<file path="src/rtl/jstk_pkg.sv">
// Shared constants and frame layout for the PmodJSTK responder.
// The byte order matches the joystick reader's DOUT layout.
package jstk_pkg;

   localparam int unsigned JSTK_FRAME_BITS = 40;
   localparam int unsigned JSTK_BYTES      = 5;

   localparam logic [5:0] LED_CMD_DEFAULT = 6'b100000;

   // Bit positions inside the 40-bit frame, byte0 (X low) is sent first
   localparam int unsigned XLO_MSB = 39;
   localparam int unsigned XLO_LSB = 32;
   localparam int unsigned XHI_MSB = 25;
   localparam int unsigned XHI_LSB = 24;
   localparam int unsigned YLO_MSB = 23;
   localparam int unsigned YLO_LSB = 16;
   localparam int unsigned YHI_MSB = 9;
   localparam int unsigned YHI_LSB = 8;
   localparam int unsigned BTN_MSB = 2;
   localparam int unsigned BTN_LSB = 0;

   typedef enum logic [1:0] {
      StIdle,
      StShift,
      StDone
   } jstk_state_e;

   function automatic logic [JSTK_FRAME_BITS-1:0] jstk_frame(input logic [9:0] x,
                                                              input logic [9:0] y,
                                                              input logic [2:0] b);
      logic [JSTK_FRAME_BITS-1:0] f;
      f = '0;
      f[XLO_MSB:XLO_LSB] = x[7:0];
      f[XHI_MSB:XHI_LSB] = x[9:8];
      f[YLO_MSB:YLO_LSB] = y[7:0];
      f[YHI_MSB:YHI_LSB] = y[9:8];
      f[BTN_MSB:BTN_LSB] = b;
      return f;
   endfunction

endpackage

</file>
<file path="src/rtl/sync_edge.sv">
// Multi-flop synchronizer for an asynchronous input, with single-clk
// rise/fall pulses derived from the last stage and one extra delay flop.
module sync_edge #(
   parameter int unsigned STAGES    = 2,
   parameter logic        RESET_VAL = 1'b0
) (
   input  logic clk,
   input  logic rst,
   input  logic d,
   output logic q,
   output logic rise,
   output logic fall
);

   logic [STAGES-1:0] sync_q;
   logic              dly_q;

   always_ff @(posedge clk or negedge rst) begin
      if (!rst) begin
         sync_q <= {STAGES{RESET_VAL}};
         dly_q  <= RESET_VAL;
      end else begin
         sync_q <= {sync_q[STAGES-2:0], d};
         dly_q  <= sync_q[STAGES-1];
      end
   end

   assign q    = sync_q[STAGES-1];
   assign rise = sync_q[STAGES-1] & ~dly_q;
   assign fall = ~sync_q[STAGES-1] & dly_q;

endmodule

</file>
<file path="src/rtl/jstk_spi_responder.sv">
// SPI mode-0 slave emulating a PmodJSTK: returns a 5-byte X/Y/button frame
// per SS-framed transaction and decodes the master's LED command byte.
module jstk_spi_responder
   import jstk_pkg::*;
#(
   parameter int unsigned SYNC_STAGES = 2,
   parameter logic [5:0]  LED_CMD     = LED_CMD_DEFAULT
) (
   input  logic       clk,
   input  logic       rst,
   input  logic       SCLK,
   input  logic       SS,
   input  logic       MOSI,
   output logic       MISO,
   input  logic [9:0] joy_x,
   input  logic [9:0] joy_y,
   input  logic [2:0] btn,
   output logic [1:0] led,
   output logic       busy,
   output logic       frame_done
);

   localparam logic [5:0] CNT_FULL = 6'(JSTK_FRAME_BITS);
   localparam logic [5:0] CNT_SAT  = 6'(JSTK_FRAME_BITS + 1);
   localparam logic [5:0] CNT_CMD  = 6'd8;

   logic sclk_s, sclk_rise, sclk_fall;
   logic ss_s, ss_rise, ss_fall;
   logic mosi_s, mosi_rise, mosi_fall;

   sync_edge #(.STAGES(SYNC_STAGES), .RESET_VAL(1'b0)) u_sync_sclk (
      .clk  (clk),
      .rst  (rst),
      .d    (SCLK),
      .q    (sclk_s),
      .rise (sclk_rise),
      .fall (sclk_fall)
   );

   sync_edge #(.STAGES(SYNC_STAGES), .RESET_VAL(1'b1)) u_sync_ss (
      .clk  (clk),
      .rst  (rst),
      .d    (SS),
      .q    (ss_s),
      .rise (ss_rise),
      .fall (ss_fall)
   );

   sync_edge #(.STAGES(SYNC_STAGES), .RESET_VAL(1'b0)) u_sync_mosi (
      .clk  (clk),
      .rst  (rst),
      .d    (MOSI),
      .q    (mosi_s),
      .rise (mosi_rise),
      .fall (mosi_fall)
   );

   logic unused_sync;
   assign unused_sync = ^{sclk_s, ss_s, mosi_rise, mosi_fall};

   jstk_state_e                 state_q;
   logic [JSTK_FRAME_BITS-1:0]  tx_q;
   logic [7:0]                  rx_q;
   logic [7:0]                  cmd_q;
   logic [5:0]                  cnt_q;
   logic                        miso_q;
   logic [1:0]                  led_q;
   logic                        done_q;

   logic [JSTK_FRAME_BITS-1:0]  snap;
   logic [7:0]                  rx_next;

   assign snap    = jstk_frame(joy_x, joy_y, btn);
   assign rx_next = {rx_q[6:0], mosi_s};

   always_ff @(posedge clk or negedge rst) begin
      if (!rst) begin
         state_q <= StIdle;
         tx_q    <= '0;
         rx_q    <= '0;
         cmd_q   <= '0;
         cnt_q   <= '0;
         miso_q  <= 1'b0;
         led_q   <= 2'b00;
         done_q  <= 1'b0;
      end else begin
         done_q <= 1'b0;
         unique case (state_q)
            StIdle: begin
               miso_q <= 1'b0;
               if (ss_fall) begin
                  tx_q    <= snap;
                  rx_q    <= '0;
                  cmd_q   <= '0;
                  cnt_q   <= '0;
                  miso_q  <= snap[JSTK_FRAME_BITS-1];
                  state_q <= StShift;
               end
            end
            StShift: begin
               // SS rise takes priority over any SCLK edge in the same clk
               if (ss_rise) begin
                  miso_q <= 1'b0;
                  if (cnt_q == CNT_FULL) begin
                     done_q  <= 1'b1;
                     state_q <= StDone;
                  end else begin
                     state_q <= StIdle;
                  end
               end else begin
                  if (sclk_rise) begin
                     rx_q <= rx_next;
                     if (cnt_q != CNT_SAT) cnt_q <= cnt_q + 6'd1;
                     if (cnt_q == CNT_CMD - 6'd1) cmd_q <= rx_next;
                  end
                  // Zeros shift in behind the frame, so MISO idles low past bit 40
                  if (sclk_fall) begin
                     tx_q   <= {tx_q[JSTK_FRAME_BITS-2:0], 1'b0};
                     miso_q <= tx_q[JSTK_FRAME_BITS-2];
                  end
               end
            end
            StDone: begin
               if (cmd_q[7:2] == LED_CMD) led_q <= cmd_q[1:0];
               state_q <= StIdle;
            end
            default: state_q <= StIdle;
         endcase
      end
   end

   assign MISO       = miso_q;
   assign led        = led_q;
   assign frame_done = done_q;
   assign busy       = (state_q == StShift);

endmodule
</file>
<file path="config.mk">
export PLATFORM = asap7
export DESIGN_NAME = jstk_spi_responder
export DESIGN_NICKNAME = d
export VERILOG_FILES = /design/src/rtl/jstk_pkg.sv /design/src/rtl/sync_edge.sv /design/src/rtl/jstk_spi_responder.sv
export SDC_FILE = /design/constraint.sdc
export NUM_CORES = 1
export LEC_CHECK = 0
export BUFFER_PORTS_ARGS = -buffer_cell BUFx4_ASAP7_75t_R
export CAP_MARGIN = 5
export CORE_MARGIN = 1
export CORE_UTILIZATION = 31
export CORNER = WC
export DETAILED_ROUTE_END_ITERATION = 8
export SLEW_MARGIN = 0
export SYNTH_ARGS = -nofsm -noshare
export SYNTH_HDL_FRONTEND = slang
export SYNTH_SLANG_ARGS = --single-unit
</file>
<file path="constraint.sdc">
# times in ps, capacitances in fF
create_clock -name clk -period 415 [get_ports clk]
set_clock_uncertainty 10 [all_clocks]
set_input_delay 124.5 -clock clk [delete_from_list [all_inputs] [get_ports clk]]
set_output_delay 124.5 -clock clk [all_outputs]
set_load 2 [all_outputs]
</file>
==> results of run 1 <==
==> cells in the final DEF (no fill, tap or decap), drive strengths merged <==
cell,netlist,final
AND4,9,9
OAI22,23,23
AND3,3,3
DFFASRHQN,74,74
AO32,2,2
MAJ,1,1
OR4,5,5
AO221,1,1
OA21,10,10
OAI21,13,13
OA31,2,3
OA211,20,20
AND2,7,7
AO21,6,6
BUF,22,88
AOI21,2,2
AOI22,22,22
NAND2,30,30
NAND3,1,1
INV,28,32
OR3,7,7
AND5,1,1
NOR2,5,5
OR5,1,1
TIEHI,1,74
==> state kept, by name (all words and copies together) (netlist names) <==
name	cells
MISO	1
cmd_q	8
cnt_q	6
frame_done	1
led	2
rx_q	7
state_q	2
tx_q	39
u_sync_mosi.sync_q	2
u_sync_sclk.dly_q	1
u_sync_sclk.sync_q	2
u_sync_ss.dly_q	1
u_sync_ss.sync_q	2
==> area by class of cell <==
| type | count | area, sq um | share of cell area |
|---|---|---|---|
| Tap cell | 94 | 2.741 | 0.04208 |
| Tie cell | 74 | 3.237 | 0.04969 |
| Sequential cell | 74 | 28.05 | 0.4306 |
| Multi-Input combinational cell | 172 | 20.15 | 0.3093 |
| Clock buffer | 12 | 1.473 | 0.02261 |
| Clock inverter | 4 | 0.3937 | 0.006043 |
| Inverter | 28 | 1.312 | 0.02014 |
| Timing Repair Buffer | 76 | 7.786 | 0.1195 |
==> power groups by stage <==
stage	Combinational (uW)	Sequential [uW]	Clock, uW
2_1_floorplan	71.8	182	0
3_3_place_gp	91.9	184	0
3_5_place_dp	93.2	184	0
4_1_cts	97.1	181	118
5_1_grt	105	182	123
6_report	99.6	181	115
==> metal layers <==
metal,track usage,up-vias,part of all wire
M3,0.09791,159,0.47
M6,0,0,0
M4,0.01340,42,0.063
M5,0.02605,0,0.044
M7,0,-,0
M2,0.1292,2006,0.42
M1,-,1266,-
==> worst max-delay path, stage by stage, from the launching register on <==
cell and delay [ps]:
DFFASRHQNx1 110, INVx2 29, BUFx2 43, AND4x2 60, OA31x2 66, BUFx6f 39
AO32x1 37
==> kinds of logic after synthesis <==
kind of cell	Yosys count
AND/OR/NAND/NOR	69
flip-flops	74
buffers and inverters	50
AO/OA/AOI/OAI	101
adder cells (fa/ha/maj)	1
other	1
==> stage by stage <==
stage          hold WS [ps]  cell area [sq um]
6_report              30.91              65.14
5_1_grt               22.30              65.14
4_1_cts               28.03              64.41
3_5_place_dp          58.03              61.37
3_3_place_gp          57.28              61.37
2_1_floorplan         57.23              54.46
==> worst min path at each step <==
stage	start	endpoint	slack [ps]	cells after the start
2_1_floorplan	u_sync_mosi.sync_q[0]	u_sync_mosi.sync_q[1]	57	1
3_3_place_gp	u_sync_mosi.sync_q[0]	u_sync_mosi.sync_q[1]	57	1
3_5_place_dp	u_sync_mosi.sync_q[0]	u_sync_mosi.sync_q[1]	58	1
4_1_cts	MOSI	u_sync_mosi.sync_q[0]	28	1
5_1_grt	MOSI	u_sync_mosi.sync_q[0]	22	1
6_report	SCLK	u_sync_sclk.sync_q[0]	31	1
==> what timing repair did <==
item	4_1_cts	5_1_grt
gates cloned	4	2
resized for setup	15	11
pin swaps	6	6
setup buffers	4	3
endpoints found under the setup margin	7	56
==> out/qor.yml, run 1 <==
outcome:
  status: "complete, but fails checks"
  violations: "negative setup slack"
global_route:
  grt_start_max_net_pins: 35
  track_usage: 0.05401
  grt_first_pass_wirelength_um: 1550
  grt_overflow_total: 0
  grt_pass1_vias: 3206
sta:
  rsz0062_at_grt: "yes"
  min_period_over_period: 1.024
  fin_crit_ps: 425.0
  finalHoldViolCount: 0
  relSlewSlack: 0.5836
  layout_setup_ws_ps: -9.975
  final_max_slew_viol_count: 0
  tightest_slew_ps: 133.2
  fmax_mhz: 2353
  setup_viol: 32
  tns_ps: -164.3
clock_network:
  cts-hold-fix-buffers: 0
  cts_root_buf: "BUFx4"
  path_clk_slew_ps: 37
  cts_tree: "built"
  cts_buffer_depth: 2
  insertion_delay_ps: 93
  htreeDepth: 3
  clock-sinks: 74
  cts_made_buffers: 9
die:
  ios: 33
  coreArea_sq_um: 162.4
  fp-row-count: 47
  chipHeight_um: 14.86
  start_util: 0.3156
  die_w_um: 14.86
  die-area_sq_um: 220.8
synthesis:
  synthTopCellsByArea: "DFFASRHQNx1 (55%), OAI22x1 (6.5%), AOI22x1 (6.3%)"
  synth_compound_area_frac: 0.2537
  synth_fa_ha_area_frac: 0.002560
  ys_async_sr_fraction: 1.000
  yosysTopAreaCell: "DFFASRHQNx1"
  synth.most_common_cell: "DFFASRHQNx1"
  yosys_warnings: 1
  synth-simple-area-share: 0.1303
  synth.ff_latch_count: 74
  syn_avg_cell_area_sq_um: 0.1732
  ys_top_cells_by_count: "DFFASRHQNx1 (74), NAND2x1 (29), INVx1 (25)"
  synth_comb_area_leader: "compound AO/OA/AOI/OAI gates"
  synth_flop_cell: "DFFASRHQNx1"
  synthXorXnorAreaFrac: 0
  synthDistinctLibCells: 32
  seq_area_frac_synth: 0.5472
  postSynthCellCount: 296
  yosys.area.top_type_share: 0.5472
  synthesis.area_sq_um: 51.26
cells_and_area:
  area_delta_synth_final_pct: 27.08
  fin_util: 0.4011
  fin_nets: 463
  antenna_cells: 0
  finalNonFillerCells: 534
  drive_above_1_share: 0.3227
  final.fill_count: 790
routing:
  dr.pass1.iters: 2
  drc: 0
  routed-via-count: 3473
  wl_m3_um: 456
  drt-m2-wl_um: 406
  wl_um: 967
  vias_per_cell: 6.504
  drt_iter0_drc: 107
  m4WireLength_um: 61
  wire_per_inst_um: 1.811
  antenna_left: 0
placed_design:
  portBuffers: 32
  globalplace.congestion: 0.5511
  post-place-cells: 505
  pre_cts_ws_ps: -0.1658
  dp_hpwl_um: 654.8
job:
  drv_cap: 0
worst_hold_path:
  holdCritPathClass: "primary input to register"
power:
  power_uw: 395.8
  p_sw_uw: 129.8
  p_per_area_nw_per_um2: 6075
  p_seq_frac: 0.457
  internal-power_uw: 265.4
  switching_share: 0.3279
  vdd_drop_max_mv: 1.962
  leakage_uw: 0.6056
  power_frac_comb: 0.252
  pwr-share-clk: 0.291
worst_setup_path:
  startpoint: "state_q[0]"
  crit_fanout: 7
  crit_type: "register to register"
  cp.arrival_ps: 478
  timing.critical_path.to: "cmd_q[3]"
  rr_worst_depth: 6
  cp-end-kind: "register"
  start_kind: "register"
  regToRegSetupSlack_ps: -10
  timing.rr.end: "cmd_q[3]"
  regToRegStartpoint: "state_q[0]"
  cp_data_required_time_ps: 468
Note: power is estimated with default switching activity, not from simulation.
==> run 2: changes to the inputs <==
==> constraint.sdc (replaced) <==
# times in ps, capacitances in fF
create_clock -name clk -period 440 [get_ports clk]
set_clock_uncertainty 10 [all_clocks]
set_input_delay 132 -clock clk [delete_from_list [all_inputs] [get_ports clk]]
set_output_delay 132 -clock clk [all_outputs]
set_load 2 [all_outputs]
==> out/qor.yml, run 2 (synthesized netlist as in run 1, its figures left out) <==
global_route:
  grt_start_max_net_pins: 40
  grt_pass1_vias: 3057
  grt_first_pass_wirelength_um: 1535
  track_usage: 0.05359
  grt_overflow_total: 0
worst_setup_path:
  cp_cell_sequence: "NAND2x2, INVx3, BUFx6f"
  cp-end-kind: "output pin"
  start_kind: "register"
  slowest_delay_ps: 118
  cp.arrival_ps: 288
  crit_fanout: 3
  path_buf_inv: 2
  cp_top_family: "flip-flops"
  crit_type: "register to output pin"
  cp_data_required_time_ps: 298
  cp_slowest_cell: "DFFASRHQNx1"
sta:
  fmax_mhz: 2327
  tightest_slew_ps: 155.3
  rsz0062_at_grt: "yes"
  min_period_over_period: 0.9765
  relSlewSlack: 0.5147
  fin_crit_ps: 429.7
  final_max_slew_viol_count: 0
  tns_ps: 0
  layout_setup_ws_ps: 10.32
  setup_viol: 0
  finalHoldViolCount: 0
clock_network:
  cts_buffer_depth: 2
  cts_made_buffers: 9
  insertion_delay_ps: 93
  htreeDepth: 3
  cts_root_buf: "BUFx4"
  path_clk_slew_ps: 37
  cts_tree: "built"
  clock-sinks: 74
placed_design:
  portBuffers: 32
  globalplace.congestion: 0.5264
  pre_cts_ws_ps: 21.29
  dpl_cell_area_sq_um: 60.46
  dp_hpwl_um: 644.5
cells_and_area:
  fin_nets: 447
  most-common-layout-cells: "DFFASRHQNx1 (74), TIEHIx1 (74), BUFx4 (40), NAND2x1 (29), INVx1 (24)"
  drive_above_1_share: 0.2901
  area_delta_synth_final_pct: 22.95
  fin_util: 0.3881
  fin_area_sq_um: 63.03
  antenna_cells: 0
  regMostFlops: "tx_q"
  reg_top3: "tx_q: 39 flops, cmd_q: 8 flops, rx_q: 7 flops"
  largest_reg_flops: 39
die:
  start_util: 0.3156
  die-area_sq_um: 220.8
  die_w_um: 14.86
  ios: 33
  fp-row-count: 47
  coreArea_sq_um: 162.4
  chipHeight_um: 14.86
power:
  switching_share: 0.3345
  pwr-share-clk: 0.282
  p_seq_frac: 0.473
  p_per_area_nw_per_um2: 5719
  vdd_drop_max_mv: 1.469
  power_frac_comb: 0.245
  internal-power_uw: 239.3
  leakage_uw: 0.5586
  p_sw_uw: 120.6
routing:
  wl_m3_um: 436
  vias_per_cell: 6.438
  drt_iter0_drc: 100
  antenna_left: 0
  wire_per_inst_um: 1.795
  wl_um: 930
  dr.pass1.iters: 4
  m4WireLength_um: 66
  drt-m2-wl_um: 390
  drc: 0
  routed-via-count: 3335
job:
  drv_cap: 0
worst_hold_path:
  holdCritPathClass: "primary input to register"
outcome:
  status: "completed"
## run 2: cell types whose count changed in the layout (fill, tap and decap cells not counted), moves of 2 or more
| cell | previous run | this run |
|---|---|---|
| BUFx2 | 22 | 14 |
| BUFx6f | 12 | 7 |
| AND4x1 | 7 | 9 |
| AND4x2 | 2 | 0 |
| BUFx10 | 2 | 0 |
## run 2: metal layers
metal / global-route usage / part of all wire
M7: 0 / 0
M2: 0.1289 / 0.42
M5: 0.02312 / 0.039
M6: 0 / 0
M4: 0.01569 / 0.071
M3: 0.09669 / 0.47
## run 2: metrics by stage
stage	power, uW	hold WS, ps	std cells
2_1_floorplan	239.9	57.23	369
3_3_place_gp	258.5	57.82	495
3_5_place_dp	259.5	58.22	495
4_1_cts	362.3	34.29	515
5_1_grt	374.9	30.33	518
6_report	360.5	38.53	518
## run 2: area by class of cell
type | count | area (sq um)
clock buffers | 11 | 1.268
well taps | 94 | 2.741
fillers | 756 | 99.38
flip-flops and latches | 74 | 28.05
inverters | 28 | 1.312
repair buffers | 60 | 5.934
multi-input cells | 172 | 20.03
clock inverters | 5 | 0.4520
tie cells | 74 | 3.237
## run 2: final timing paths
path / startpoint / to / slack [ps] / depth (start not counted)
min: MOSI / u_sync_mosi.sync_q[0] / 39 / 1
max in group asynchronous: rst / tx_q[30] / 247 / 2
min in group asynchronous: rst / cnt_q[1] / 52 / 1
min reg2reg: u_sync_mosi.sync_q[0] / u_sync_mosi.sync_q[1] / 58 / 1
max: state_q[1] / busy / 10 / 3
max reg2reg: state_q[0] / tx_q[25] / 14 / 7
## run 2: power by group through the flow
stage	clock, uW	sequential (uW)	combinational, uW
finish	102	170	88.4
global route	109	172	93.8
CTS	105	170	87.2
detailed placement	0	174	85.5
global placement	0	173	85.1
floorplan	0	172	67.8
## run 2: timing repair
action	in CTS	in global routing
resized for setup	3	7
pin swaps	1	2
setup buffers	4	2
endpoints found under the setup margin	1	35
hold endpoints to repair	0	0
gates cloned	0	1
hold buffers	0	0
==> run 3: changes to the inputs <==
--- a/config.mk
+++ b/config.mk
@@ -7,10 +7,13 @@
 export LEC_CHECK = 0
 export BUFFER_PORTS_ARGS = -buffer_cell BUFx4_ASAP7_75t_R
 export CAP_MARGIN = 5
+export CELL_PAD_IN_SITES_DETAIL_PLACEMENT = 1
+export CELL_PAD_IN_SITES_GLOBAL_PLACEMENT = 2
 export CORE_MARGIN = 1
 export CORE_UTILIZATION = 31
 export CORNER = WC
 export DETAILED_ROUTE_END_ITERATION = 8
+export PLACE_DENSITY_LB_ADDON = 0.1
 export SLEW_MARGIN = 0
 export SYNTH_ARGS = -nofsm -noshare
 export SYNTH_HDL_FRONTEND = slang
==> out/qor.yml, run 3 (synthesized netlist as in run 1, its figures left out) <==
outcome:
  status: "completed"
die:
  coreArea_sq_um: 162.4
  start_util: 0.3156
  ios: 33
  die-area_sq_um: 220.8
  chipHeight_um: 14.86
  die_w_um: 14.86
  fp-row-count: 47
cells_and_area:
  fin_util: 0.3864
  final.fill_count: 907
  regMostFlops: "tx_q"
  multi_input_area_sq_um: 19.89
  drive_above_1_share: 0.2847
  reg_top3: "tx_q: 39 flops, cmd_q: 8 flops, rx_q: 7 flops"
  seq_area_sq_um: 28.05
  area_delta_synth_final_pct: 22.41
  fin_nets: 441
  antenna_cells: 0
  fin_area_sq_um: 62.75
  most-common-layout-cells: "DFFASRHQNx1 (74), TIEHIx1 (74), BUFx4 (40), NAND2x1 (28), INVx1 (24)"
  largest_reg_flops: 39
sta:
  relSlewSlack: 0.5437
  finalHoldViolCount: 0
  fmax_mhz: 2333
  min_period_over_period: 0.9743
  final_max_slew_viol_count: 0
  fin_crit_ps: 428.7
  rsz0062_at_grt: "yes"
  setup_viol: 0
  tightest_slew_ps: 146.0
routing:
  wl_m3_um: 486
  wl_um: 1049
  antenna_left: 0
  drc: 0
  drt-m2-wl_um: 481
  top_layer_used: "M5"
  drt_iter0_drc: 74
  vias_per_cell: 6.482
  wire_per_inst_um: 2.049
  routed-via-count: 3319
  dr.pass1.iters: 3
  m4WireLength_um: 45
global_route:
  track_usage: 0.06086
  grt_pass1_vias: 3324
  grt_start_max_net_pins: 39
  grt_first_pass_wirelength_um: 1706
  grt_overflow_total: 0
placed_design:
  globalplace.congestion: 0.5178
  portBuffers: 32
  dp_hpwl_um: 709.3
  dpl_cell_area_sq_um: 60.14
worst_setup_path:
  rr_worst_depth: 7
  cp.arrival_ps: 479
  timing.rr.end: "tx_q[24]"
  start_kind: "register"
  crit_type: "register to register"
  regToRegStartpoint: "state_q[0]"
  cp_data_required_time_ps: 491
  regToRegSetupSlack_ps: 11
  crit_fanout: 11
  cp-end-kind: "register"
clock_network:
  cts_made_buffers: 9
  htreeDepth: 3
  insertion_delay_ps: 92
  cts_buffer_depth: 2
  cts_root_buf: "BUFx4"
  clock-sinks: 74
  path_clk_slew_ps: 37
  cts_tree: "built"
worst_hold_path:
  whs_endpoint: "u_sync_mosi.sync_q[0]"
  holdCritPathClass: "primary input to register"
  timing.hold.worst_path_depth: 1
  hp-start: "MOSI"
job:
  drv_cap: 0
power:
  leakage_uw: 0.5588
  vdd_drop_max_mv: 1.494
  power_uw: 365.0
  p_per_area_nw_per_um2: 5817
run 3: cell count changes in the layout (fill, tap and decap cells not counted), moves of 2 or more:
cell	change
BUFx2	-5
BUFx4f	+2
BUFx3	-3
BUFx8	-2
BUFx10	+2
run 3: what timing repair did:
item,4_1_cts,5_1_grt
cloned,0,2
setup endpoints to repair,1,28
resized for setup,4,14
hold buffers,0,0
setup buffers,4,1
endpoints found under the hold margin,0,0
pin swaps,2,3
run 3: metal layers:
layer / track usage / vias up
M5: 0.02458 / 0
M1: - / 1219
M6: 0 / 0
M3: 0.1122 / 108
M4: 0.01534 / 34
M7: 0 / -
M2: 0.1474 / 1958
run 3: final cells by class:
| class | count | area share |
|---|---|---|
| Tap cell | 94 | 0.04368 |
| Clock buffer | 11 | 0.02114 |
| Tie cell | 74 | 0.05158 |
| Timing Repair Buffer | 55 | 0.09201 |
| Clock inverter | 5 | 0.006738 |
| Inverter | 28 | 0.02091 |
| Sequential cell | 74 | 0.4470 |
| Multi-Input combinational cell | 171 | 0.3169 |
run 3: power breakdown:
group          switching [uW]  total, uW  internal, uW  leakage, uW
logic                    44.8       87.9          42.7        0.365
clock network            57.6        106          48.2       0.0301
registers                20.5        171           151        0.164
run 3: how the worst max path moves through the flow:
| stage | start | endpoint | slack [ps] | depth (start not counted) |
|---|---|---|---|---|
| after floorplan | state_q[0] | cmd_q[3] | 34 | 7 |
| after global placement | state_q[0] | tx_q[9] | 20 | 7 |
| after detailed placement | state_q[0] | tx_q[32] | 16 | 7 |
| after CTS | state_q[0] | tx_q[32] | -0.3 | 8 |
| after global routing | state_q[0] | tx_q[24] | -5 | 7 |
| final | state_q[0] | tx_q[24] | 11 | 7 |
run 3: per-stage QoR:
stage | setup slack [ps] | setup TNS, ps | hold slack, ps | instances
floorplan | 33.52 | 0 | 57.23 | 369
global placement | 19.88 | 0 | 57.90 | 490
detailed placement | 16.06 | 0 | 58.22 | 490
CTS | -0.2540 | -0.2540 | 31.52 | 510
global route | -4.778 | -32.13 | 27.38 | 512
finish | 11.33 | 0 | 37.10 | 512
run 3: critical path, stage by stage (launching register included):
cell and delay (ps):
DFFASRHQNx1 98, BUFx3 53, NAND2x1 25, OA31x2 48, OAI21x1 50, NAND2x2 42
BUFx6f 43, AOI22x1 23
